--- src/rtl/spi_crypto_master_mc_if.sv ---
// Bus bundle for spi_crypto_master_mc: host-side request/result signals plus
// the serial link to the NSLAVE crypto slaves. The master modport is the
// view taken by the serial master; the slave modport is the view of whatever
// drives the requests and models the slave side.
interface spi_crypto_master_mc_if #(
    parameter int NK     = 4,
    parameter int NB     = 4,
    parameter int NSLAVE = 2
);
    localparam int KEY_W = 32 * NK;
    localparam int MSG_W = 32 * NB;
    localparam int SEL_W = (NSLAVE > 1) ? $clog2(NSLAVE) : 1;

    // Host request side
    logic              start;
    logic              msg_only;
    logic [SEL_W-1:0]  slave_sel;
    logic [MSG_W-1:0]  from_Real_msg;
    logic [KEY_W-1:0]  from_Real_key;
    logic              busy;
    logic              done;
    logic              sel_err;
    logic              timeout_err;
    logic [MSG_W-1:0]  Sipo_Register;

    // Serial link side
    logic              Miso;
    logic              in_valid;
    logic              out_clk;
    logic [NSLAVE-1:0] cs_n;
    logic              Mosi;
    logic              out_valid;

    modport master (
        input  start, msg_only, slave_sel, from_Real_msg, from_Real_key,
        input  Miso, in_valid,
        output out_clk, cs_n, Mosi, out_valid,
        output busy, done, sel_err, timeout_err, Sipo_Register
    );

    modport slave (
        output start, msg_only, slave_sel, from_Real_msg, from_Real_key,
        output Miso, in_valid,
        input  out_clk, cs_n, Mosi, out_valid,
        input  busy, done, sel_err, timeout_err, Sipo_Register
    );
endinterface

--- src/rtl/spi_crypto_master_mc.sv ---
// spi_crypto_master_mc: multi-channel serial crypto master.
// Shifts {msg,key} (or msg alone) MSB-first on Mosi to the slave chosen by
// slave_sel, then collects an MSG_W-bit result from Miso under in_valid and
// publishes it on Sipo_Register with a one-cycle done pulse.
// Optional receive watchdog: define MISO_TIMEOUT_EN to abort RECV after
// TIMEOUT_CYCLES consecutive cycles without an accepted Miso bit.
module spi_crypto_master_mc #(
    parameter int NK             = 4,
    parameter int NB             = 4,
    parameter int NSLAVE         = 2,
    parameter int TIMEOUT_CYCLES = 1024
) (
    input logic in_clk,
    input logic rst_n,
    spi_crypto_master_mc_if.master bus
);
    localparam int KEY_W = 32 * NK;
    localparam int MSG_W = 32 * NB;
    localparam int SEL_W = (NSLAVE > 1) ? $clog2(NSLAVE) : 1;
    localparam int TOT_W = MSG_W + KEY_W;
    // tx_left holds "bits still to send after the one on Mosi" (max TOT_W-1)
    localparam int TXC_W = $clog2(TOT_W);
    // rx_count holds "bits already accepted" (max MSG_W-1 before DONE)
    localparam int RXC_W = $clog2(MSG_W);
`ifdef MISO_TIMEOUT_EN
    localparam int TOC_W = $clog2(TIMEOUT_CYCLES + 1);
`endif

    typedef enum logic [1:0] {
        IDLE = 2'd0,
        SEND = 2'd1,
        RECV = 2'd2,
        DONE = 2'd3
    } state_t;

    state_t            state;
    logic [TOT_W-1:0]  tx_shift;
    logic [TXC_W-1:0]  tx_left;
    logic [MSG_W-1:0]  rx_shift;
    logic [RXC_W-1:0]  rx_count;
    logic [NSLAVE-1:0] cs_n_r;
    logic              mosi_r;
    logic              out_valid_r;
    logic              busy_r;
    logic              done_r;
    logic              sel_err_r;
    logic [MSG_W-1:0]  result_r;
`ifdef MISO_TIMEOUT_EN
    logic              timeout_err_r;
    logic [TOC_W-1:0]  idle_count;
`endif

    logic [TOT_W-1:0]  tx_load;
    logic [MSG_W-1:0]  rx_next;

    // Active-low chip-select pattern with only the chosen channel driven low.
    function automatic logic [NSLAVE-1:0] select_mask(input logic [SEL_W-1:0] sel);
        logic [NSLAVE-1:0] mask;
        mask = '1;
        for (int i = 0; i < NSLAVE; i++) begin
            if (int'(sel) == i) mask[i] = 1'b0;
        end
        return mask;
    endfunction

    // A select code is usable only if it names an existing channel.
    function automatic logic select_ok(input logic [SEL_W-1:0] sel);
        return (int'(sel) < NSLAVE);
    endfunction

    // Outgoing frame, left-aligned so the message MSB is always on top.
    always_comb begin
        tx_load = {bus.from_Real_msg, bus.from_Real_key};
        if (bus.msg_only) tx_load = {bus.from_Real_msg, {KEY_W{1'b0}}};
    end

    // Receive word after shifting the current Miso bit in on the LSB side.
    always_comb begin
        rx_next = {rx_shift[MSG_W-2:0], bus.Miso};
    end

    // Transaction FSM; every output is registered here.
    always_ff @(posedge in_clk or negedge rst_n) begin
        if (!rst_n) begin
            state         <= IDLE;
            tx_shift      <= '0;
            tx_left       <= '0;
            rx_shift      <= '0;
            rx_count      <= '0;
            cs_n_r        <= '1;
            mosi_r        <= 1'b0;
            out_valid_r   <= 1'b0;
            busy_r        <= 1'b0;
            done_r        <= 1'b0;
            sel_err_r     <= 1'b0;
            result_r      <= '0;
`ifdef MISO_TIMEOUT_EN
            timeout_err_r <= 1'b0;
            idle_count    <= '0;
`endif
        end else begin
            sel_err_r <= 1'b0;
            unique case (state)
                IDLE: begin
                    if (bus.start) begin
                        if (select_ok(bus.slave_sel)) begin
                            // First bit goes out straight away; the rest
                            // waits in tx_shift already shifted by one.
                            tx_shift    <= {tx_load[TOT_W-2:0], 1'b0};
                            mosi_r      <= tx_load[TOT_W-1];
                            tx_left     <= bus.msg_only ? TXC_W'(MSG_W - 1)
                                                        : TXC_W'(TOT_W - 1);
                            out_valid_r <= 1'b1;
                            busy_r      <= 1'b1;
                            cs_n_r      <= select_mask(bus.slave_sel);
                            state       <= SEND;
                        end else begin
                            sel_err_r <= 1'b1;
                        end
                    end
                end

                SEND: begin
                    if (tx_left != '0) begin
                        mosi_r   <= tx_shift[TOT_W-1];
                        tx_shift <= {tx_shift[TOT_W-2:0], 1'b0};
                        tx_left  <= tx_left - 1'b1;
                    end else begin
                        // Last bit was on the wire this cycle; chip select
                        // stays asserted through the receive phase.
                        mosi_r      <= 1'b0;
                        out_valid_r <= 1'b0;
                        rx_count    <= '0;
`ifdef MISO_TIMEOUT_EN
                        idle_count  <= '0;
`endif
                        state       <= RECV;
                    end
                end

                RECV: begin
                    if (bus.in_valid) begin
                        rx_shift <= rx_next;
`ifdef MISO_TIMEOUT_EN
                        idle_count <= '0;
`endif
                        if (rx_count == RXC_W'(MSG_W - 1)) begin
                            result_r <= rx_next;
                            done_r   <= 1'b1;
                            cs_n_r   <= '1;
                            rx_count <= '0;
                            state    <= DONE;
                        end else begin
                            rx_count <= rx_count + 1'b1;
                        end
                    end
`ifdef MISO_TIMEOUT_EN
                    else if (idle_count == TOC_W'(TIMEOUT_CYCLES - 1)) begin
                        // Watchdog: finish without touching the result.
                        done_r        <= 1'b1;
                        timeout_err_r <= 1'b1;
                        cs_n_r        <= '1;
                        idle_count    <= '0;
                        state         <= DONE;
                    end else begin
                        idle_count <= idle_count + 1'b1;
                    end
`endif
                end

                DONE: begin
                    // start is deliberately not looked at here.
                    done_r <= 1'b0;
                    busy_r <= 1'b0;
`ifdef MISO_TIMEOUT_EN
                    timeout_err_r <= 1'b0;
`endif
                    state  <= IDLE;
                end

                default: state <= IDLE;
            endcase
        end
    end

    assign bus.out_clk       = in_clk;
    assign bus.cs_n          = cs_n_r;
    assign bus.Mosi          = mosi_r;
    assign bus.out_valid     = out_valid_r;
    assign bus.busy          = busy_r;
    assign bus.done          = done_r;
    assign bus.sel_err       = sel_err_r;
    assign bus.Sipo_Register = result_r;
`ifdef MISO_TIMEOUT_EN
    assign bus.timeout_err   = timeout_err_r;
`else
    assign bus.timeout_err   = 1'b0;
`endif

endmodule

--- src/flat_wrapper.sv ---
// flat-port wrapper written by rule: the top's interface ports become plain ports
module spi_crypto_master_mc_flat 
#(
    parameter int NK             = 4,
    parameter int NB             = 4,
    parameter int NSLAVE         = 2,
    parameter int TIMEOUT_CYCLES = 1024
)
  (in_clk, rst_n, bus_start, bus_msg_only, bus_slave_sel, bus_from_Real_msg, bus_from_Real_key, bus_Miso, bus_in_valid, bus_out_clk, bus_cs_n, bus_Mosi, bus_out_valid, bus_busy, bus_done, bus_sel_err, bus_timeout_err, bus_Sipo_Register);
  spi_crypto_master_mc_if #(.NK(NK), .NB(NB), .NSLAVE(NSLAVE)) bus_i ();
  input logic in_clk;
  input logic rst_n;
  input wire logic [$bits(bus_i.start)-1:0] bus_start;
  input wire logic [$bits(bus_i.msg_only)-1:0] bus_msg_only;
  input wire logic [$bits(bus_i.slave_sel)-1:0] bus_slave_sel;
  input wire logic [$bits(bus_i.from_Real_msg)-1:0] bus_from_Real_msg;
  input wire logic [$bits(bus_i.from_Real_key)-1:0] bus_from_Real_key;
  input wire logic [$bits(bus_i.Miso)-1:0] bus_Miso;
  input wire logic [$bits(bus_i.in_valid)-1:0] bus_in_valid;
  output wire logic [$bits(bus_i.out_clk)-1:0] bus_out_clk;
  output wire logic [$bits(bus_i.cs_n)-1:0] bus_cs_n;
  output wire logic [$bits(bus_i.Mosi)-1:0] bus_Mosi;
  output wire logic [$bits(bus_i.out_valid)-1:0] bus_out_valid;
  output wire logic [$bits(bus_i.busy)-1:0] bus_busy;
  output wire logic [$bits(bus_i.done)-1:0] bus_done;
  output wire logic [$bits(bus_i.sel_err)-1:0] bus_sel_err;
  output wire logic [$bits(bus_i.timeout_err)-1:0] bus_timeout_err;
  output wire logic [$bits(bus_i.Sipo_Register)-1:0] bus_Sipo_Register;
  assign bus_i.start = bus_start;
  assign bus_i.msg_only = bus_msg_only;
  assign bus_i.slave_sel = bus_slave_sel;
  assign bus_i.from_Real_msg = bus_from_Real_msg;
  assign bus_i.from_Real_key = bus_from_Real_key;
  assign bus_i.Miso = bus_Miso;
  assign bus_i.in_valid = bus_in_valid;
  assign bus_out_clk = bus_i.out_clk;
  assign bus_cs_n = bus_i.cs_n;
  assign bus_Mosi = bus_i.Mosi;
  assign bus_out_valid = bus_i.out_valid;
  assign bus_busy = bus_i.busy;
  assign bus_done = bus_i.done;
  assign bus_sel_err = bus_i.sel_err;
  assign bus_timeout_err = bus_i.timeout_err;
  assign bus_Sipo_Register = bus_i.Sipo_Register;
  spi_crypto_master_mc #(.NK(NK), .NB(NB), .NSLAVE(NSLAVE), .TIMEOUT_CYCLES(TIMEOUT_CYCLES)) u_core (.in_clk(in_clk), .rst_n(rst_n), .bus(bus_i));
endmodule
--- config.mk ---
export PLATFORM = asap7
export DESIGN_NAME = spi_crypto_master_mc_flat
export DESIGN_NICKNAME = d
export VERILOG_FILES = /design/src/rtl/spi_crypto_master_mc_if.sv /design/src/rtl/spi_crypto_master_mc.sv /design/src/flat_wrapper.sv
export SDC_FILE = /design/constraint.sdc
export NUM_CORES = 1
export LEC_CHECK = 0
export ABC_AREA = 1
export ABC_CLOCK_PERIOD_IN_PS = 370
export BUFFER_PORTS_ARGS = -buffer_cell BUFx4_ASAP7_75t_R
export CAP_MARGIN = 20
export CORE_ASPECT_RATIO = 1.5
export CORE_MARGIN = 1
export CORE_UTILIZATION = 25
export CORNER = BC
export CTS_CLUSTER_DIAMETER = 50
export DETAILED_ROUTE_END_ITERATION = 8
export SLEW_MARGIN = 10
export SYNTH_ARGS = -nofsm -noshare
export SYNTH_HDL_FRONTEND = slang
export SYNTH_SLANG_ARGS = --single-unit
--- constraint.sdc ---
# times in ps, capacitances in fF
create_clock -name in_clk -period 370 [get_ports in_clk]
set_input_delay 74 -clock in_clk [delete_from_list [all_inputs] [get_ports in_clk]]
set_output_delay 74 -clock in_clk [all_outputs]
set_load 5 [all_outputs]
--- asap7_excerpts/config.mk ---
# From asap7/config.mk (excerpt)
# A value set with ?= is a default, which the design's own settings replace.
export DONT_USE_CELLS          = *x1p*_ASAP7* *xp*_ASAP7*
export DONT_USE_CELLS          += SDF* ICG*
export IO_PLACER_H             ?= M4
export IO_PLACER_V             ?= M5
export MIN_ROUTING_LAYER       ?= M2
export MIN_CLK_ROUTING_LAYER   ?= M4
export MAX_ROUTING_LAYER       ?= M7
--- asap7_excerpts/tech.lef ---
# From asap7/lef/asap7_tech_1x_201209.lef (excerpt)
LAYER M1
  TYPE ROUTING ;
  DIRECTION VERTICAL ;
  PITCH 0.036 ;
  WIDTH 0.018 ;
END M1
LAYER M2
  TYPE ROUTING ;
  DIRECTION HORIZONTAL ;
  WIDTH 0.018 ;
  PITCH 0.045 0.036 ;
END M2
LAYER M3
  TYPE ROUTING ;
  DIRECTION VERTICAL ;
  PITCH 0.036 ;
  WIDTH 0.018 ;
END M3
LAYER M4
  TYPE ROUTING ;
  DIRECTION HORIZONTAL ;
  PITCH 0.048 ;
  WIDTH 0.024 ;
END M4
LAYER M5
  TYPE ROUTING ;
  DIRECTION VERTICAL ;
  PITCH 0.048 ;
  WIDTH 0.024 ;
END M5
LAYER M6
  TYPE ROUTING ;
  DIRECTION HORIZONTAL ;
  PITCH 0.064 ;
  WIDTH 0.032 ;
END M6
LAYER M7
  TYPE ROUTING ;
  DIRECTION VERTICAL ;
  PITCH 0.064 ;
  WIDTH 0.032 ;
  TYPE ROUTING ;
  DIRECTION VERTICAL ;
END M7
# From asap7/lef/asap7sc7p5t_28_R_1x_220121a.lef (excerpt)
SITE asap7sc7p5t
  CLASS CORE ;
  SIZE 0.054 BY 0.270 ;
END asap7sc7p5t
--- asap7_excerpts/setRC.tcl ---
# From asap7/setRC.tcl (excerpt)
# kohm/um and fF/um, for estimates until the routed wires are extracted.
set_layer_rc -layer M2 -resistance 4.62311E-02 -capacitance 1.84542E-01
set_layer_rc -layer M3 -resistance 3.63251E-02 -capacitance 1.53955E-01
set_layer_rc -layer M4 -resistance 2.03083E-02 -capacitance 1.89434E-01
set_layer_rc -layer M5 -resistance 1.93005E-02 -capacitance 1.71593E-01
set_layer_rc -layer M6 -resistance 1.18619E-02 -capacitance 1.76146E-01
set_layer_rc -layer M7 -resistance 1.25311E-02 -capacitance 1.47030E-01
set_wire_rc -signal -resistance 3.23151E-02 -capacitance 1.73323E-01
set_wire_rc -clock -resistance 5.13971E-02 -capacitance 1.44549E-01
--- asap7_excerpts/cells.lib ---
/* Parts of the Liberty data used for synthesis and timing (excerpt, values as in the source). It
   holds, for a selection of cell families, the type with the most total area after synthesis. The
   tables are samples, cut to their first index points. All files have the units and conditions of
   the first. Other cells, attributes and tables are omitted. */
/* asap7/lib/NLDM/asap7sc7p5t_OA_RVT_FF_nldm_211120.lib.gz */
library (asap7sc7p5t_OA_RVT_FF_nldm_211120) {
  delay_model : table_lookup;
  capacitive_load_unit (1,ff);
  leakage_power_unit : "1pW";
  time_unit : "1ps";
  voltage_unit : "1V";
  input_threshold_pct_fall : 50;
  input_threshold_pct_rise : 50;
  nom_temperature : 0;
  nom_voltage : 0.77;
  output_threshold_pct_fall : 50;
  output_threshold_pct_rise : 50;
  slew_lower_threshold_pct_fall : 10;
  slew_lower_threshold_pct_rise : 10;
  slew_upper_threshold_pct_fall : 90;
  slew_upper_threshold_pct_rise : 90;
  operating_conditions (PVT_0P77V_0C) {
    process : 1;
    temperature : 0;
    voltage : 0.77;
  }
  power_lut_template (power_template_7x7_x1) {
    variable_1 : input_transition_time;
    variable_2 : total_output_net_capacitance;
  }
  cell (OAI21x1_ASAP7_75t_R) {
    area : 0.11664;
    leakage_power () {
      value : 91.5746;
    }
    pin (Y) {
      direction : output;
      function : "(!A1 * !A2) + (!B)";
      internal_power () {
        related_pin : "B";
        when : "(!A1 * A2)";
        rise_power (power_template_7x7_x1) {
          index_1 ("5, 10, 20");
          index_2 ("0.72, 1.44, 2.88");
          values ( \
            "0.448331, 0.457, 0.469057", \
            "0.437945, 0.443176, 0.454229", \
            "0.438069, 0.442039, 0.446175" \
          );
        }
      }
    }
    pin (A1) {
      direction : input;
      capacitance : 1.23921;
    }
    pin (A2) {
      direction : input;
      capacitance : 1.07892;
    }
    pin (B) {
      direction : input;
      capacitance : 1.37889;
    }
  }
}
/* asap7/lib/NLDM/asap7sc7p5t_SIMPLE_RVT_FF_nldm_211120.lib.gz */
library (asap7sc7p5t_SIMPLE_RVT_FF_nldm_250407) {
  cell (NOR2x1_ASAP7_75t_R) {
    area : 0.08748;
    cell_leakage_power : 45.8729;
    leakage_power () {
      value : 45.8729;
    }
    pin (Y) {
      direction : output;
      function : "(!A * !B)";
    }
    pin (A) {
      direction : input;
      capacitance : 1.08944;
    }
    pin (B) {
      direction : input;
      capacitance : 1.10419;
    }
  }
}
/* asap7/lib/NLDM/asap7sc7p5t_SEQ_RVT_FF_nldm_220123.lib */
library (asap7sc7p5t_SEQ_RVT_FF_nldm_220123) {
  power_lut_template (passive_power_template_7x1) {
    variable_1 : input_transition_time;
  }
  cell (DFFASRHQNx1_ASAP7_75t_R) {
    area : 0.37908;
    leakage_power () {
      value : 190.671;
    }
    pin (QN) {
      direction : output;
      function : "IQN";
    }
    pin (CLK) {
      direction : input;
      capacitance : 0.503152;
      internal_power () {
        when : "(!D * !RESETN * !SETN * !QN)";
        rise_power (passive_power_template_7x1) {
          index_1 ("5, 10");
          values ( \
            "0.3345, 0.32966" \
          );
        }
      }
    }
    pin (D) {
      direction : input;
      capacitance : 0.623429;
    }
    pin (RESETN) {
      direction : input;
      capacitance : 0.802909;
    }
    pin (SETN) {
      direction : input;
      capacitance : 1.16446;
    }
    ff (IQN,IQNN) {
      clear : "!SETN";
      clocked_on : "CLK";
      next_state : "!D";
      preset : "!RESETN";
    }
  }
}
# [After elaboration in Yosys (flattened, before gate mapping)]
# Cells that the tools add are included.
[totals] reg_bits=534 input_bits=263
[op_classes] n_mux=31 eq_ne=9 n_addsub=2 n_reduce_logical=17
[op_table] op="$mux 256" n=2
[op_table] op="$pmux 256 s2" n=1
[op_table] op="$mux 128" n=1
[op_table] op="$mux 8" n=3
[op_table] op="$mux 7" n=3
[op_table] op="$pmux 8 s2" n=1
[op_table] op="$reduce_and 3->1" n=5
[op_table] op="$pmux 7 s2" n=1
[op_table] op="$mux 2" n=5
[op_table] op="$reduce_bool 2->1" n=5
[op_table] op="$mux 1" n=8
[op_table] op="$pmux 1 s2" n=4
[op_table] op="$pmux 2 s4" n=1
[op_table] op="$reduce_and 4->1" n=2
[op_table] op="$reduce_bool 8->1" n=1
[op_table] op="$sub 8x1->8 const B" n=1
[op_table] op="$add 7x1->7 const B" n=1
[op_table] op="$eq 7x7->1 const B" n=1
[op_table] op="$ne 2x2->1 const B" n=3
[op_table] op="$reduce_and 2->1" n=3
[op_table] op="$eq 2x2->1 const B" n=2
[op_table] op="$ne 2x1->1 const B" n=2
[op_table] op="$pmux 2 s2" n=1
[op_table] op="$eq 2x1->1 const B" n=1
[op_table] op="$logic_not 2->1" n=1

# [Logic depth before layout (Yosys ltp)]
[logic_depth] ltp_word=4 depth_mapped=9 ltp_nobuf=7

# [The excerpt's cells in the synthesized netlist]
[synth_cell_usage] cell_type="DFFASRHQNx1" n=533 area_um2=202.050
[synth_cell_usage] cell_type="OAI21x1" n=534 area_um2=62.286
[synth_cell_usage] cell_type="NOR2x1" n=405 area_um2=35.429
[synth_cell_usage] cell_type="types not in the excerpt (26)" n=1330 area_um2=100.675
[synth_cell_usage] cell_type="all cells" n=2802 area_um2=400.440

==> run metrics <==
status complete, no violations; Detail Route Antenna Nets 0; start point of the critical path in_clk; Max-Slew Margin vs Limit 0.216; CP max-delay cell BUFx4; startpoint types clock port; Routed wire per std cell 2.18 µm; CP Capture Type primary output; M2 wire length 3.80 mm; critical path's top delay family buffers and inverters; Setup CP Type clk -> out; Vert. Die Dim 51.0 µm; largest family of logic cells by synthesized area compound AO/OA/AOI/OAI gates; Ports 400; H-tree depth 1; worst path cell trace BUFx16f, BUFx16f, BUFx4; Clock transition at path regs 17 ps; CTS resizes 0; clock skew 35.6 ps; first-pass GRT wire length 14.1 mm; total track usage 0.0611; measured slew at the worst slew-check pin 251 ps; Pwr Density 21,100 nW/µm²; Critical Path Stages 3; largest net degree at the start of global routing 96; Ys Warns 1; Final Hold Vio Count 0; Slew Limit Fails 0; WP data arrival 265 ps; TritonCTS Buffers 28; most used cell, CP BUFx16f; Adder-Cell Fraction of Synth Area 0; crit-path max FO 26; CTS root buf BUFx16f; Compound-Gate Fraction of Synth Area 0.291; Min-Delay Path Class in -> reg; Via density 6.46; M3 Wirelength 4.34 mm; synthesized area 400 µm²; #FFs+latches synth 533; # nets final 3,978; ys async rst share 1.00; Cell Count, Final, Fillers Out 4,190; Post-Synthesis Cells 2,802; 1st-pass router iterations 4; initial core utilization 0.251; M4 wire length 801 µm; setup TNS 0 ps; worst-case clock buffer depth 3; RSZ-0062 raised after global routing false; slowest stage delay, CP 32 ps; RR Endpoint u_core.tx_shift[37]; Final Setup Violations 0; CTS tree done; DIE AREA 1770 µm²; area share of xor/xnor cells in the synthesized design 0.000801; vias in the first global route 24,600; leakage power total 242 nW; Critical Path End bus_out_clk; HPWL Detailed 6.48 mm; Iter 0 DRT Violations 631; R2R Path Start u_core.tx_left[0]; Seq/Total Area, Yosys 0.505; placed instance count 4,057; share of cells above drive strength 1 0.171; PortBufs 397; gp weighted congestion 0.523; Core Box Area 1590 µm²; WP buf/inv 3; worst reg-to-reg setup slack 43 ps; synthesized area per cell 0.143 µm²; GR Overflow Total 0; worst reg2reg path depth 7; worst skew pair latency 83 ps; critical path required time 296 ps; Hold Startpoint bus_from_Real_key[18]; Die W 34.7 µm; Primary FF master, synth DFFASRHQNx1; Max-cap violations 0; drc violations 0; Core Rows 181; area grow syn2layout 22.7%; Ant. Diodes 0; Simple-Gate Fraction of Synth Area 0.102; # Post-CTS Setup Buffers 0; worst vdd rail ir drop 8.07 mV; via count 27,100; total wire length 9.14 mm; number of library cell types mapped by synthesis 29
worst reg2reg max path, stage delays in order (launching register included):
cell and delay [ps]:
DFFASRHQNx1 59, NAND2x2 21, NOR2x1 19, NAND2x1 18
NOR2x1 17, AO21x2 38, BUFx24 31, OAI21x1 90
cell usage in the layout (no fill, tap or decap), types with 3 or more instances in the layout:
| cell type | count |
|---|---|
| INVx5 | 3 |
| OA21x2 | 8 |
| AO21x1 | 384 |
| BUFx16f | 4 |
| NOR2x2 | 4 |
| INVx3 | 4 |
| BUFx4 | 396 |
| TIEHIx1 | 533 |
| BUFx24 | 26 |
| AOI22x1 | 128 |
| BUFx8 | 3 |
| AND3x1 | 5 |
| AND2x2 | 8 |
| NAND2x1 | 28 |
| INVx4 | 6 |
| NAND3x1 | 4 |
| OAI21x1 | 534 |
| BUFx3 | 48 |
| INVx1 | 532 |
| BUFx2 | 81 |
| DFFASRHQNx1 | 533 |
| BUFx6f | 29 |
| BUFx12 | 4 |
| AOI21x1 | 11 |
| NOR2x1 | 403 |
flip-flops by register name, indices dropped and copies added, names as in the netlist:
register                  cells
u_core.rx_count               7
u_core.rx_shift             127
u_core.bus.Mosi               1
u_core.bus.done               1
u_core.bus.cs_n               2
u_core.bus.busy               1
u_core.tx_shift             255
u_core.bus.Sipo_Register    128
u_core.tx_left                8
u_core.state                  2
u_core.bus.out_valid          1
cells in the mapped netlist, drive strengths merged, types with 2 or more instances:
library cell	number	area share
AOI22	128	0.047
NAND3	4	0.0016
NAND2	29	0.0065
OR2	2	0.00044
OA21	8	0.0020
BUF	206	0.043
INV	534	0.058
AND3	6	0.0013
OAI21	534	0.16
DFFASRHQN	533	0.50
OR3	2	0.00044
AO21	385	0.084
NOR2	407	0.089
AND2	9	0.0021
AOI21	11	0.0032
layout make-up:
| cell class | count | area, µm² |
|---|---|---|
| Inverter | 534 | 23.4 |
| Clock inverter | 17 | 2.61 |
| Tap cell | 453 | 13.2 |
| Tie cell | 535 | 23.4 |
| Sequential cell | 533 | 202 |
| Multi-Input combinational cell | 1527 | 158 |
| Fill cell | 7183 | 1100 |
| Timing Repair Buffer | 556 | 55.6 |
| Clock buffer | 35 | 13.2 |
layer usage:
layer	global-route usage	up-vias	part of all wire
M5	0.0109	0	0.021
M3	0.120	1301	0.48
M2	0.154	15400	0.42
M6	0	0	0
M7	0	-	0
M1	-	10200	-
M4	0.0145	152	0.088
worst min path at each step:
stage                                to  slack, ps  cells past startpoint
floorplan            u_core.rx_count[6]         40                      1
global placement     u_core.rx_count[6]         41                      1
finish              u_core.tx_shift[19]          9                      3
CTS                 u_core.tx_shift[88]       0.08                      3
global route        u_core.tx_shift[10]        0.3                      3
detailed placement   u_core.rx_count[6]         42                      1
kinds of logic (layout without fill, tap and decap cells):
kind of cell / count (synthesis) / in the layout
simple gates: 459 / 459
other cells: 2 / 535
buf+inv: 740 / 1142
flops: 533 / 533
compound gates: 1066 / 1066
xor+xnor: 2 / 2
what timing repair did:
action / in CTS / in global routing
setup endpoints to repair: 1 / 0
hold buffers: 43 / 38
endpoints found under the hold margin: 58 / 38
per-stage QoR:
stage | total power [mW] | util | setup WS, ps | hold slack, ps | area (µm²)
after floorplan | 7.82 | - | 94.2 | 40.2 | 424
after global placement | 8.40 | 0.295 | 82.4 | 41.4 | 470
after detailed placement | 8.43 | 0.295 | 84.0 | 41.6 | 470
after CTS | 10.4 | 0.306 | 21.9 | 0.0799 | 488
after global routing | 10.8 | 0.308 | 24.7 | 0.308 | 492
final | 10.4 | 0.308 | 30.8 | 9.22 | 492
report_power, final:
group / total [mW] / internal, mW / switching, mW
combinational: 4.80 / 1.80 / 3.00
sequential: 3.59 / 3.12 / 0.470
clock: 1.98 / 1.12 / 0.851
total: 10.4 / 6.05 / 4.32
(Power assumes the default switching activity.)
